File: src/rtl/btb_predictor.sv
// btb_predictor: direct-mapped branch target buffer with 2-bit saturating counters
module btb_predictor #(
  parameter int ENTRIES = 16,
  localparam int INDEX_W = $clog2(ENTRIES),
  localparam int TAG_W = 30 - INDEX_W
) (
  input  logic        clk_i,
  input  logic        rst_i,
  input  logic [31:0] pc_i,
  output logic        br_sel_BTB_o,
  output logic [31:0] predicted_pc_o,
  input  logic        upd_valid_i,
  input  logic [31:0] upd_pc_i,
  input  logic        upd_taken_i,
  input  logic [31:0] upd_target_i,
  input  logic        flush_i
);
  logic [ENTRIES-1:0] valid_q;
  logic [TAG_W-1:0]   tag_q    [ENTRIES];
  logic [31:0]        target_q [ENTRIES];
  logic [1:0]         ctr_q    [ENTRIES];
  logic [INDEX_W-1:0] idx, uidx;
  logic [TAG_W-1:0]   tag, utag;
  logic               hit, uhit, upd_en;
  always_comb begin
    idx            = pc_i[INDEX_W+1:2];
    tag            = pc_i[31:INDEX_W+2];
    uidx           = upd_pc_i[INDEX_W+1:2];
    utag           = upd_pc_i[31:INDEX_W+2];
    hit            = valid_q[idx] && tag_q[idx] == tag;
    uhit           = valid_q[uidx] && tag_q[uidx] == utag;
    upd_en         = !rst_i && !flush_i && upd_valid_i;
    br_sel_BTB_o   = !rst_i && hit && ctr_q[idx][1];
    predicted_pc_o = br_sel_BTB_o ? target_q[idx] : pc_i + 32'd4;
  end
  always_ff @(posedge clk_i) begin
    if (rst_i) begin
      valid_q <= '0;
      for (int i = 0; i < ENTRIES; i++) ctr_q[i] <= 2'b01;
    end else if (flush_i) begin
      valid_q <= '0;
    end else if (upd_valid_i) begin
      if (uhit)
        ctr_q[uidx] <= upd_taken_i ? (ctr_q[uidx] == 2'b11 ? 2'b11 : ctr_q[uidx] + 2'b01)
                                   : (ctr_q[uidx] == 2'b00 ? 2'b00 : ctr_q[uidx] - 2'b01);
      else if (upd_taken_i) begin
        valid_q[uidx] <= 1'b1;
        ctr_q[uidx]   <= 2'b10;
      end
    end
  end
  // Tag rewrite on a taken hit is harmless: the tag already matches.
  always_ff @(posedge clk_i) begin
    if (upd_en && upd_taken_i) begin
      tag_q[uidx]    <= utag;
      target_q[uidx] <= upd_target_i;
    end
  end
endmodule

File: config.mk
export PLATFORM = asap7
export DESIGN_NAME = btb_predictor
export DESIGN_NICKNAME = d
export VERILOG_FILES = /design/src/rtl/btb_predictor.sv
export SDC_FILE = /design/constraint.sdc
export NUM_CORES = 1
export LEC_CHECK = 0
export BUFFER_PORTS_ARGS = -buffer_cell BUFx2_ASAP7_75t_R
export CORE_MARGIN = 3
export CORE_UTILIZATION = 30
export CORNER = BC
export DETAILED_ROUTE_END_ITERATION = 10
export PLACE_DENSITY_LB_ADDON = 0.3
export SLEW_MARGIN = 15
export SYNTH_ARGS = -nofsm -noshare
export SYNTH_HDL_FRONTEND = slang
export SYNTH_SLANG_ARGS = --single-unit
File: constraint.sdc
# times in ps, capacitances in fF
create_clock -name clk_i -period 800 [get_ports clk_i]
set_input_delay 80 -clock clk_i [delete_from_list [all_inputs] [get_ports clk_i]]
set_output_delay 80 -clock clk_i [all_outputs]
set_load 1 [all_outputs]
Word-level counts from Yosys, hierarchy flattened
Memory sizes are Yosys's and may differ from the RTL's.
Cells that the tools add are included.
{"block": "totals", "register_bits": 16, "latchBits": 0, "ramBits": 960, "mem_bits_ro": 0, "in_bits": 101, "out_inout_bits": 33, "elab_cells": 59, "mem_count": 3}
{"block": "op_classes", "addsub": 3, "multipliers": 0, "div": 0, "order_cmp": 3, "n_eq_ne": 3, "shifts": 0, "muxes": 29, "bitwise_logic": 3, "reduce_logical": 14}
{"memory": "target_q", "depth": 16, "word_bits": 32, "read_ports": 1, "rd_ports_with_merged_regs": 0, "write_ports": 1, "line": "20", "text": "logic [31:0] target_q [ENTRIES];"}
{"memory": "tag_q", "depth": 16, "word_bits": 26, "read_ports": 2, "rd_ports_with_merged_regs": 0, "write_ports": 1, "line": "19", "text": "logic [TAG_W-1:0] tag_q [ENTRIES];"}
{"memory": "ctr_q", "depth": 16, "word_bits": 2, "read_ports": 2, "rd_ports_with_merged_regs": 0, "write_ports": 16, "line": "21", "text": "logic [1:0] ctr_q [ENTRIES];"}
{"cell": "equality test 26 bit", "n": 2}
{"cell": "adder 32 x 3 -> 32 bit (second input constant)", "n": 1}
{"cell": "2-to-1 mux 32 bit", "n": 1}
{"cell": "2-to-1 mux 1 bit", "n": 19}
{"cell": "OR 16 bit", "n": 1}
{"cell": "< comparator 4 x 5 -> 1 bit (second input constant)", "n": 2}
{"cell": "2-to-1 mux 2 bit", "n": 5}
{"cell": "binary-select mux 1 bit (select 4 bit)", "n": 2}
{"cell": "logical AND 1 bit", "n": 8}
{"cell": "demux 1 bit (select 4 bit)", "n": 1}
{"cell": "greater-or-equal comparator 4 x 1 -> 1 bit (second input constant)", "n": 1}
{"cell": "2-to-1 mux 4 bit", "n": 1}
{"cell": "OR reduction 2 bit", "n": 2}
{"cell": "AND reduction 3 bit", "n": 1}
{"cell": "adder 2 x 1 -> 2 bit (second input constant)", "n": 1}
{"cell": "equality test 2 bit (second input constant)", "n": 1}
{"cell": "zero test 1 bit", "n": 2}
{"cell": "zero test 2 bit", "n": 1}
{"cell": "subtractor 2 x 1 -> 2 bit (second input constant)", "n": 1}
{"cell": "inverter 1 bit", "n": 1}
{"cell": "OR 1 bit", "n": 1}

Logic depth before layout (Yosys ltp)
Gate-level depths: netlist (run 1).
{"block": "depth", "word_depth": 11, "mapped_depth": 15, "depth_no_buf": 10}

Worst setup path before layout (run 1)
Ideal clock, no wire load.
{"block": "synth_path", "kind": "input to output", "from": "input pc_i[3]", "to": "output predicted_pc_o[31]", "t_arrival_ps": 361.2, "required_time_ps": 720.0, "path_slack_ps": 358.8, "path_stages": 12, "n_path_buf": 2, "path_cell_list": "BUFx3 > BUFx2 > AND5x2 > AND5x2 > AND4x2 > AND4x1 > AND3x1 > AND2x2 > AND3x2 > NAND2x1 > XNOR2x1 > AO21x2"}
{"block": "synth_via", "elab_chain_cells": 6}
{"element": "start: declaration", "line": "9", "text": "input logic [31:0] pc_i,"}
{"element": "memory read (16 x 26 bit) / binary-select mux 1 bit (select 4 bit) (equally long branches)"}
{"element": "equality test 26 bit / 2-to-1 mux 1 bit (equally long branches)", "line": "30", "text": "hit = valid_q[idx] && tag_q[idx] == tag;"}
{"element": "logical AND 1 bit", "line": "30"}
{"element": "logical AND 1 bit (2 in a row)", "line": "33", "text": "br_sel_BTB_o = !rst_i && hit && ctr_q[idx][1];"}
{"element": "2-to-1 mux 32 bit (*)", "line": "34", "text": "predicted_pc_o = br_sel_BTB_o ? target_q[idx] : pc_i + 32'd4;"}
{"element": "end: declaration", "line": "11", "text": "output logic [31:0] predicted_pc_o,"}
Every way passes the cells marked *; elsewhere a longest branch is shown, timed or not. The select of a mux whose other input is x is not followed.

Final worst setup path (run 1)
{"block": "layout_path", "from": "input pc_i[3]", "to": "output predicted_pc_o[5]"}
The elaborated chain is that of the path after synthesis.

==> results of run 1 <==
final cells by class:
cell class / count / area share, %
tap: 458 / 1.753
clock inverter: 9 / 0.1512
sequential: 976 / 37.36
timing repair buffer: 210 / 2.494
clock buffer: 81 / 3.453
inverter: 315 / 1.830
multi-input combinational: 4083 / 52.96
flip-flops by register name (all words and copies together), names as in the netlist:
name	count
tag_q	416
ctr_q	32
valid_q	16
target_q	512
synthesized netlist by cell type (4+ instances only):
library cell and instances:
OA33x2 11, OA22x2 38, OR5x1 8, AO211x2 5, BUFx3 23, AO21x1 953, AND5x1 7, XNOR2x2 37
AO32x1 6, INVx1 312, AOI21x1 50, AOI221x1 8, BUFx2 533, OR2x2 36, OA222x2 91, NAND3x1 10
DFFHQNx1 976, AOI211x1 36, NOR3x1 4, BUFx4f 8, XOR2x2 10, AO22x1 25, AND4x1 19, NAND2x1 648
BUFx6f 11, OA211x2 413, AND3x1 66, AO21x2 4, OA21x2 322, OAI22x1 5, OAI21x1 45, OR3x1 188
AND2x2 284, OR4x1 24, NOR2x1 695, AO221x1 20
per-layer routing:
layer  routed length (um)  GRT usage (%)  up-vias
M2                   9494          20.91    31410
M4                   2573          2.483      258
M1                      -              -    19721
M6                     46         0.1199        4
M5                    614          1.548       16
M7                     12        0.03366        -
M3                  10350          16.19     3466
power by group:
| group | switching [uW] | leakage (uW) | internal [uW] |
|---|---|---|---|
| clock | 689 | 0.0275 | 982 |
| sequential | 177 | 0.132 | 2180 |
| combinational | 432 | 0.328 | 545 |
cells by family (layout without fill, tap and decap cells):
group,Yosys count,after routing,share of synthesized area (%)
xor gates and xnor gates,48,48,1.036
DFF,976,976,38.24
AOI/OAI and AO/OA,2040,2040,29.19
and+or+nand+nor,1993,1993,23.77
buffers and inverters,891,615,7.725
adders and majority gates,2,2,0.03527
per-stage QoR:
step                area (um2)  setup WS, ps  hold slack (ps)
floorplan                744.2         358.8            43.40
detailed placement       733.3         131.9            44.11
global route             761.8         92.12            22.94
finish                   761.8         104.3            28.02
global placement         733.3         122.9            44.20
CTS                      760.8         129.9            12.25
path summary, 6_finish.rpt:
path / from / end / slack, ps / depth (start not counted)
setup / recovery: pc_i[3] / predicted_pc_o[5] / 104 / 13
setup reg to reg: tag_q[13][5] / ctr_q[6][0] / 372 / 10
hold reg to reg: target_q[14][28] / target_q[14][28] / 45 / 2
hold / removal: rst_i / ctr_q[14][1] / 28 / 3
critical path, stage by stage:
cell     delay [ps]
BUFx5            30
INVx4            51
AND2x2           68
OA211x2          38
OR5x1            42
NAND3x1          20
AND5x1           28
AND5x1           30
AND4x1           39
BUFx3            34
AND4x1           29
OR3x1            14
BUFx2            15
==> results.md, run 1 <==
- Detailed Routing Iterations Pass 1: 4
- Normalized max-slew margin: 21.56%
- Total gr overflow: 0
- Dpl hpwl: 13.35 mm
- CTS Sinks: about 1000
- WL final: 23.09 mm
- Syn_nets: 6051
- Synth area leader: DFFHQNx1
- Clock buffer depth: 3
- Via count: 54875
- Post-synthesis area per instance: 0.1251 um2
- Initial Util: 30.28%
- CP Max Fanout: 69
- Fin. Hold Viols: 0
- Outcome: finished, final reports clean
- Most common cell after layout, fill and taps aside: DFFHQNx1
- Hold Path Class: in -> reg
- Post-CTS Resized: 0
- DR DRC count: 0
- Final worst path period need: 695.7 ps
- Leakage power: between 0.4 and 0.5 uW
- Vias in the first global route: 45875
- Register area: 284.6 um2
- Fraction of registers with async set/reset: 0%
- Routed len/inst: 3.766 um
- Area Growth Syn to Fin: 2.361%
- VDD IR max: 3057 uV
- Final critical-path share of the clock period: 86.96%
- Share of layout cells above drive strength 1: 28.06%
- Area of the multi-input gates: 403.4 um2
- Post-synthesis sequential area ratio: 38.24%
- Largest net degree at the start of global routing: 147
- Critical path class: in -> out
- CTS tree: built
- Core Box Area: 0.002457 mm2
- Synth Register Bits: 976
- Synthesized cell area: between 700 and 800 um2
- Setup Fix Bufs, Post-CTS: 0
- Setup TNS: 0 ps
- Pwr Total: 5009 uW
- PortBufs: between 100 and 150
- Synth warn: 1
- Final Non-Filler Cells: 6132
- # hold bufs at CTS: 0
- Post-route ant nets: 0
- GRT Total Usage: 8.476%
- Die area: 0.003114 mm2
- Slew at the pin closest to its max-slew limit: 251.0 ps
- Max Cap Viol: 0
- Top Ports: around 130
- Worst-Skew Late Latency: 84 ps
- CTS H-tree lvls: 2
- Netlist cell types: 47
- GP Congestion: 0.5866
- Pwr/cell area: 6576 mW/mm2
- Nets: 5738
- RSZ-0062 raised after global routing: no
- WP data required: 720 ps
- FP Rows: ~180
- Worst Path Arrival: roughly 600 ps
- Top cell type's share of synthesized area: between 30% and 40%
- F_max: 1.437 GHz
- Die height: 55.81 um
- CTS Buf Count: 51
- Fill cells: 10926
- DP Cell Count: approximately 6000
- Final setup violation count: 0
- Die width: between 50 and 60 um
- DRT iter0 DRCs: 1310
- Clock Skews: 7.598 ps
- Routed vias/inst: ~8.9
- Syn Inst Count: 5950
- Clk root buf: BUFx16f
- Reg clk slew, reported paths: 15 ps
- Predominant post-synthesis flop cell: DFFHQNx1
- Startpoint class of the critical path: input pin
- Most frequent cells in the layout: DFFHQNx1, AO21x1, NOR2x1, NAND2x1, OA211x2
- Max Slew Vio Count: 0
- Final core utilization: 31.00%
- First-pass GRT wire length: 31.70 mm
- ANT cells: 0
- Area contributors post-synth: DFFHQNx1, AO21x1, NOR2x1
- Crit. End Element: output port
Power figures use the tool's default switching activity.
==> inputs of run 2 (changes only) <==
--- a/config.mk
+++ b/config.mk
@@ -5,6 +5,7 @@
 export SDC_FILE = /design/constraint.sdc
 export NUM_CORES = 1
 export LEC_CHECK = 0
+export ABC_AREA = 1
 export BUFFER_PORTS_ARGS = -buffer_cell BUFx2_ASAP7_75t_R
 export CORE_MARGIN = 3
 export CORE_UTILIZATION = 30
==> results.md, run 2 <==
- Outcome: finished, final reports clean
- Post-route ant nets: 0 (unchanged)
- Syn_nets: 7243 (+20%)
- Pwr/cell area: 5540 mW/mm2 (-16%)
- WL final: 24.15 mm (+4.6%)
- Clock buffer depth: 3 (unchanged)
- CTS H-tree lvls: 2 (unchanged)
- Share of layout cells above drive strength 1: 11.96% (-16 points)
- Vias in the first global route: 51641 (+13%)
- Final worst path period need: 659.3 ps (-36.32 ps)
- Hold Startpoint: upd_target_i[2]
- GRT Total Usage: 8.013% (-0.46 points)
- Core Box Area: 0.002761 mm2 (+12%)
- VDD IR max: 2780 uV (-9.1%)
- Fraction of registers with async set/reset: 0% (unchanged)
- Dpl hpwl: 15.29 mm (+15%)
- Max Cap Viol: 0 (unchanged)
- Die area: 0.003454 mm2 (+11%)
- CTS tree: built
- GP Congestion: 0.5667 (-3.4%)
- Area contributors post-synth: DFFHQNx1, NOR2x1, AO21x1
- Total gr overflow: 0 (unchanged)
- Reg clk slew, reported paths: 15 ps (about the same)
- Startpoint class of the critical path: input pin
- PortBufs: 131 (unchanged)
- Area of the multi-input gates: 461.0 um2 (+14%)
- CP Max Fanout: 49 (-29%)
- CTS Sinks: 976 (unchanged)
- Worst-Skew Late Latency: 79 ps (-5 ps)
- F_max: 1.517 GHz (+5.5%)
- Max Slew Vio Count: 0 (unchanged)
- Post-synthesis area per instance: 0.1170 um2 (-6.5%)
- Setup TNS: 0 ps (unchanged)
- Fin. Hold Viols: 0 (unchanged)
- Top-count cell post-synth: NOR2x1
- Final critical-path share of the clock period: 82.42% (-4.5 points)
- DRT iter0 DRCs: 955 (-27%)
- WP data required: 720 ps (about the same)
- Max reg flops: 512 (unchanged)
- Register area: 284.6 um2 (unchanged)
- Top cells by count, synth: NOR2x1, INVx1, DFFHQNx1, AO21x1, NAND2x1
- Fill cells: 12832 (+17%)
- Reg-to-Reg End: ctr_q[14][0]
- Crit. End Element: output port
- WHS Path Cells: 2 (-1)
- Top cell type's share of synthesized area: 34.07% (-4.2 points)
- Synth warn: 1 (unchanged)
- Netlist cell types: 44 (-6.4%)
- Hold Path Class: in -> reg
- Reg2Reg Setup Slack: 428 ps (+56 ps)
- Critical path class: in -> out
- Most frequent cells in the layout: NOR2x1, INVx1, DFFHQNx1, AO21x1, NAND2x1
- Via count: 60233 (+9.8%)
- Final core utilization: 31.24% (+0.24 points)
- Synth area leader: DFFHQNx1
- Routed vias/inst: 7.987 (-11%)
- Predominant post-synthesis flop cell: DFFHQNx1
- ANT cells: 0 (unchanged)
- Die height: 58.77 um (+5.3%)
- Slew at the pin closest to its max-slew limit: 238.8 ps (-12.23 ps)
- Hold endpoint: target_q[3][2]
- # hold bufs at CTS: 0 (unchanged)
- Largest net degree at the start of global routing: 95 (-35%)
- DR DRC count: 0 (unchanged)
- Most common cell after layout, fill and taps aside: NOR2x1
- RSZ-0062 raised after global routing: no
- Clk root buf: BUFx16f
- Final setup violation count: 0 (unchanged)
- Setup Fix Bufs, Post-CTS: 0 (unchanged)
- Die width: 58.77 um (+5.3%)
- Normalized max-slew margin: 25.38% (+3.8 points)
- Detailed Routing Iterations Pass 1: 4 (unchanged)
- FP Rows: 194 (+6.0%)
- Leakage power: 0.5323 uW (+9.2%)
- Post-synthesis sequential area ratio: 34.07% (-4.2 points)
- Initial Util: 30.26% (about the same)
- CTS Buf Count: 52 (+2.0%)
- Synthesized cell area: 835.4 um2 (+12%)
- Top flop regs: target_q x512, tag_q x416, ctr_q x32
- Post-CTS Resized: 0 (unchanged)
- Clock Skews: 11.48 ps (+3.879 ps)
- Area Growth Syn to Fin: 3.241%
- Routed len/inst: 3.203 um (-15%)
- First-pass GRT wire length: 33.80 mm (+6.6%)
- Path depth of the worst reg2reg path: 17 (+7)
- Reg-to-reg startpoint: tag_q[3][18]
- Worst Path Arrival: 579 ps (-36 ps)
- Syn Inst Count: 7142 (+20%)
- Top Ports: 134 (unchanged)
- Top reg by flops: target_q
- Nets: 7017 (+22%)
- Synth Register Bits: 976 (unchanged)
==> run 2: worst max-delay path by stage <==
stage / start / end / slack [ps] / depth (start not counted)
after floorplan: pc_i[3] / predicted_pc_o[12] / 373 / 16
after global placement: pc_i[2] / predicted_pc_o[22] / 153 / 14
after detailed placement: pc_i[2] / predicted_pc_o[22] / 161 / 14
after CTS: pc_i[2] / predicted_pc_o[22] / 160 / 14
after global routing: pc_i[2] / predicted_pc_o[22] / 131 / 14
final: pc_i[2] / predicted_pc_o[23] / 141 / 17
==> run 2: worst max-delay path, cell delays in order <==
cell	delay (ps)
BUFx3	22
INVx4	29
BUFx6f	27
OA21x2	48
NAND2x1	11
AOI21x1	13
OR3x1	29
AO21x1	26
NAND2x1	14
NOR2x1	12
NAND2x1	13
INVx1	9
NAND2x1	12
NOR2x2	48
NAND3x1	33
NAND2x1	14
BUFx2	18
==> run 2: cell families after synthesis <==
logic type                 count (synthesis)  synth area share, %
AOI/OAI and AO/OA                       2247                28.82
xor gates and xnor gates                  62                1.190
adders and majority gates                  1              0.01571
buffers and inverters                   1592                10.88
DFF                                      976                34.07
and+or+nand+nor                         2264                25.03
==> run 2: final cells by class <==
cell class	instances	area share [%]
Tap cell	584	1.974
Sequential cell	976	33.00
Clock inverter	13	0.2096
Inverter	1061	5.424
Timing Repair Buffer	251	2.661
Clock buffer	82	3.291
Multi-Input combinational cell	4574	53.44
==> run 2: power breakdown <==
| group | internal (uW) | switching (uW) |
|---|---|---|
| Sequential | 2080 | 78.6 |
| Combinational | 328 | 502 |
| Clock | 1070 | 716 |
| Total | 3480 | 1300 |
==> run 2: stage by stage <==
stage / hold WS, ps / cell area, um2 / instances / setup slack, ps / power [uW]
after floorplan: 34.03 / 835.4 / 7142 / 372.9 / 2939
after global placement: 34.99 / 831.5 / 7443 / 153.1 / 3043
after detailed placement: 35.39 / 831.5 / 7443 / 160.5 / 3047
after CTS: 5.288 / 861.7 / 7538 / 159.6 / 4786
after global routing: 11.43 / 862.5 / 7541 / 131.5 / 4882
final: 18.78 / 862.5 / 7541 / 140.7 / 4778
==> run 2: per-layer routing <==
metal | vias up | wire, um | track usage [%] | share of wire [%]
M3 | 3193 | 11440 | 16.17 | 47
M7 | - | 0 | 0 | 0
M5 | 7 | 548 | 1.176 | 2.3
M4 | 250 | 2299 | 2.022 | 9.5
M1 | 22396 | - | - | -
M6 | 0 | 13 | 0 | 0.054
M2 | 34387 | 9855 | 19.33 | 41
==> inputs of run 3 (changes only) <==
==> constraint.sdc (replaced) <==
# times in ps, capacitances in fF
create_clock -name clk_i -period 650 [get_ports clk_i]
set_input_delay 65 -clock clk_i [delete_from_list [all_inputs] [get_ports clk_i]]
set_output_delay 65 -clock clk_i [all_outputs]
set_load 1 [all_outputs]
==> results.md, run 3 (same netlist as run 2, synthesis figures left out) <==
- Normalized max-slew margin: 14.93% (-10 points)
- GRT Total Usage: 8.120% (+0.11 points)
- Critical path cell sequence: BUFx3, INVx4, NAND2x2, BUFx6f, OA21x2, NAND2x1, AO21x1, AOI21x1, NOR2x1, XOR2x2, AND2x2, NAND2x1, INVx1, NAND2x1, NOR2x2, BUFx6f, NAND3x1, NAND2x1, BUFx2
- Setup TNS: 0 ps (unchanged)
- Detailed Routing Iterations Pass 1: 4 (unchanged)
- Slew at the pin closest to its max-slew limit: 272.2 ps (+33.44 ps)
- F_max: 1.687 GHz
- Outcome: finished, final reports clean
- WL M3: 11.69 mm (+2.2%)
- VDD IR max: 3601 uV (+30%)
- Initial Util: 30.26% (unchanged)
- Clk root buf: BUFx16f
- Reg clk slew, reported paths: 19 ps (+4 ps)
- Max Slew Vio Count: 0 (unchanged)
- Die width: 58.77 um (unchanged)
- Hold Slack: 7.610 ps (-11.17 ps)
- Final worst path period need: 592.9 ps
- Routed len/inst: 3.207 um (+0.12%)
- Clock buffer depth: 3 (unchanged)
- Routed vias/inst: 7.931 (-0.71%)
- Max Cap Viol: 0 (unchanged)
- RSZ-0062 raised after global routing: no
- Share of layout cells above drive strength 1: 13.05% (+1.1 points)
- Critical path class: in -> out
- CTS Buf Count: 52 (unchanged)
- CP Max Fanout: 41 (-16%)
- GP Congestion: 0.5731 (+1.1%)
- Final setup violation count: 0 (unchanged)
- Post-CTS Resized: 0 (unchanged)
- DRT iter0 DRCs: 1110 (+16%)
- Core Box Area: 0.002761 mm2 (unchanged)
- FP Rows: 194 (unchanged)
- Post-route ant nets: 0 (unchanged)
- PortBufs: 131 (unchanged)
- Worst Path Arrival: 528 ps (-51 ps)
- WP data required: 585 ps (-135 ps)
- Fin. Hold Viols: 0 (unchanged)
- Crit. End Element: output port
- Top reg by flops: target_q
- ANT cells: 0 (unchanged)
- Clock Skews: 13.24 ps (+1.759 ps)
- Hold Path Class: in -> reg
- Vias in the first global route: 51617 (-0.046%)
- CP peak stage delay: 56 ps (+7 ps)
- Largest net degree at the start of global routing: 87 (-8.4%)
- Final critical-path share of the clock period: between 90% and 100%
- Most common cell after layout, fill and taps aside: NOR2x1
- Top Ports: 134 (unchanged)
- Fill cells: 12797 (-0.27%)
- Nets: 7102 (+1.2%)
- WL final: 24.46 mm (+1.3%)
- Final core utilization: 31.54% (+0.30 points)
- Die area: 0.003454 mm2 (unchanged)
- Startpoint class of the critical path: input pin
- Most common cell on crit path: NAND2x1
- First-pass GRT wire length: 34.20 mm (+1.2%)
- CTS tree: built
- CTS H-tree lvls: 2 (unchanged)
- M4 WL: 2.440 mm (+6.1%)
- Max reg flops: 512 (unchanged)
- Worst-Skew Late Latency: 82 ps (+3 ps)
- Dpl hpwl: 16.04 mm (+4.9%)
- Die height: 58.77 um (unchanged)
- Area Growth Syn to Fin: 4.223%
- DR DRC count: 0 (unchanged)
- Via count: 60494 (+0.43%)
- Top flop regs: target_q x512, tag_q x416, ctr_q x32
- DP Cell Count: 7505 (+0.83%)
- Pwr/cell area: 6812 mW/mm2 (+23%)
- CTS Sinks: 976 (unchanged)
- Crit-path slowest cell: NAND2x2
- Pwr Total: 5932 uW (+24%)
- Final Non-Filler Cells: 7628 (+1.2%)
- Most frequent cells in the layout: NOR2x1, INVx1, DFFHQNx1, AO21x1, NAND2x1
- Leakage power: 0.5417 uW (+1.8%)
- Total gr overflow: 0 (unchanged)
- Wl on M2: 9.870 mm (+0.15%)
[run 3: what timing repair did]
action                    in CTS  in global routing
hold buffers                  25                  0
setup buffers                  0                  0
hold endpoints to repair      60                  0
[run 3: where the power goes]
| group | internal (uW) | switching [uW] | total, uW | leakage (uW) |
|---|---|---|---|---|
| sequential | 2560 | 97.0 | 2660 | 0.154 |
| clock | 1350 | 891 | 2240 | 0.0310 |
| combinational | 406 | 623 | 1030 | 0.356 |
| total | 4320 | 1610 | 5930 | 0.542 |
[run 3: routing by layer]
metal	track usage, %	vias to the layer above	share of wire, %
M1	-	22568	-
M2	19.36	34504	40
M3	16.58	3188	48
M4	2.239	230	10
M5	0.9947	4	1.9
M6	0	0	0.0041
M7	0	-	0
[run 3: worst max-delay path: cells and delay by family]
family          cells  cell delay [ps]
compound gates      3               50
xor+xnor            1               28
buf+inv             6              167
simple gates        9              180
[run 3: layout make-up]
type                            instances  area (um2)  share of cell area [%]
Clock inverter                         15       2.187                  0.2512
Tap cell                              584       17.03                   1.956
Timing Repair Buffer                  336       30.20                   3.468
Inverter                             1061       46.79                   5.373
Sequential cell                       976       284.6                   32.69
Multi-Input combinational cell       4574       461.0                   52.94
Clock buffer                           82       28.97                   3.327
[run 3: metrics by stage]
stage	setup slack, ps	instance area, um2
after floorplan	252.9	835.4
after global placement	59.62	837.4
after detailed placement	67.40	837.4
after CTS	65.69	870.4
after global routing	41.10	870.7
final	57.08	870.7
[run 3: worst paths after layout]
path                      start                 end  slack (ps)  cells after the start
setup / recovery        pc_i[2]  predicted_pc_o[13]          57                     19
hold / removal      upd_pc_i[7]        tag_q[14][1]           8                      2
hold reg to reg     ctr_q[7][1]         ctr_q[7][1]          35                      1
setup reg to reg  tag_q[15][16]         ctr_q[0][0]         297                     17
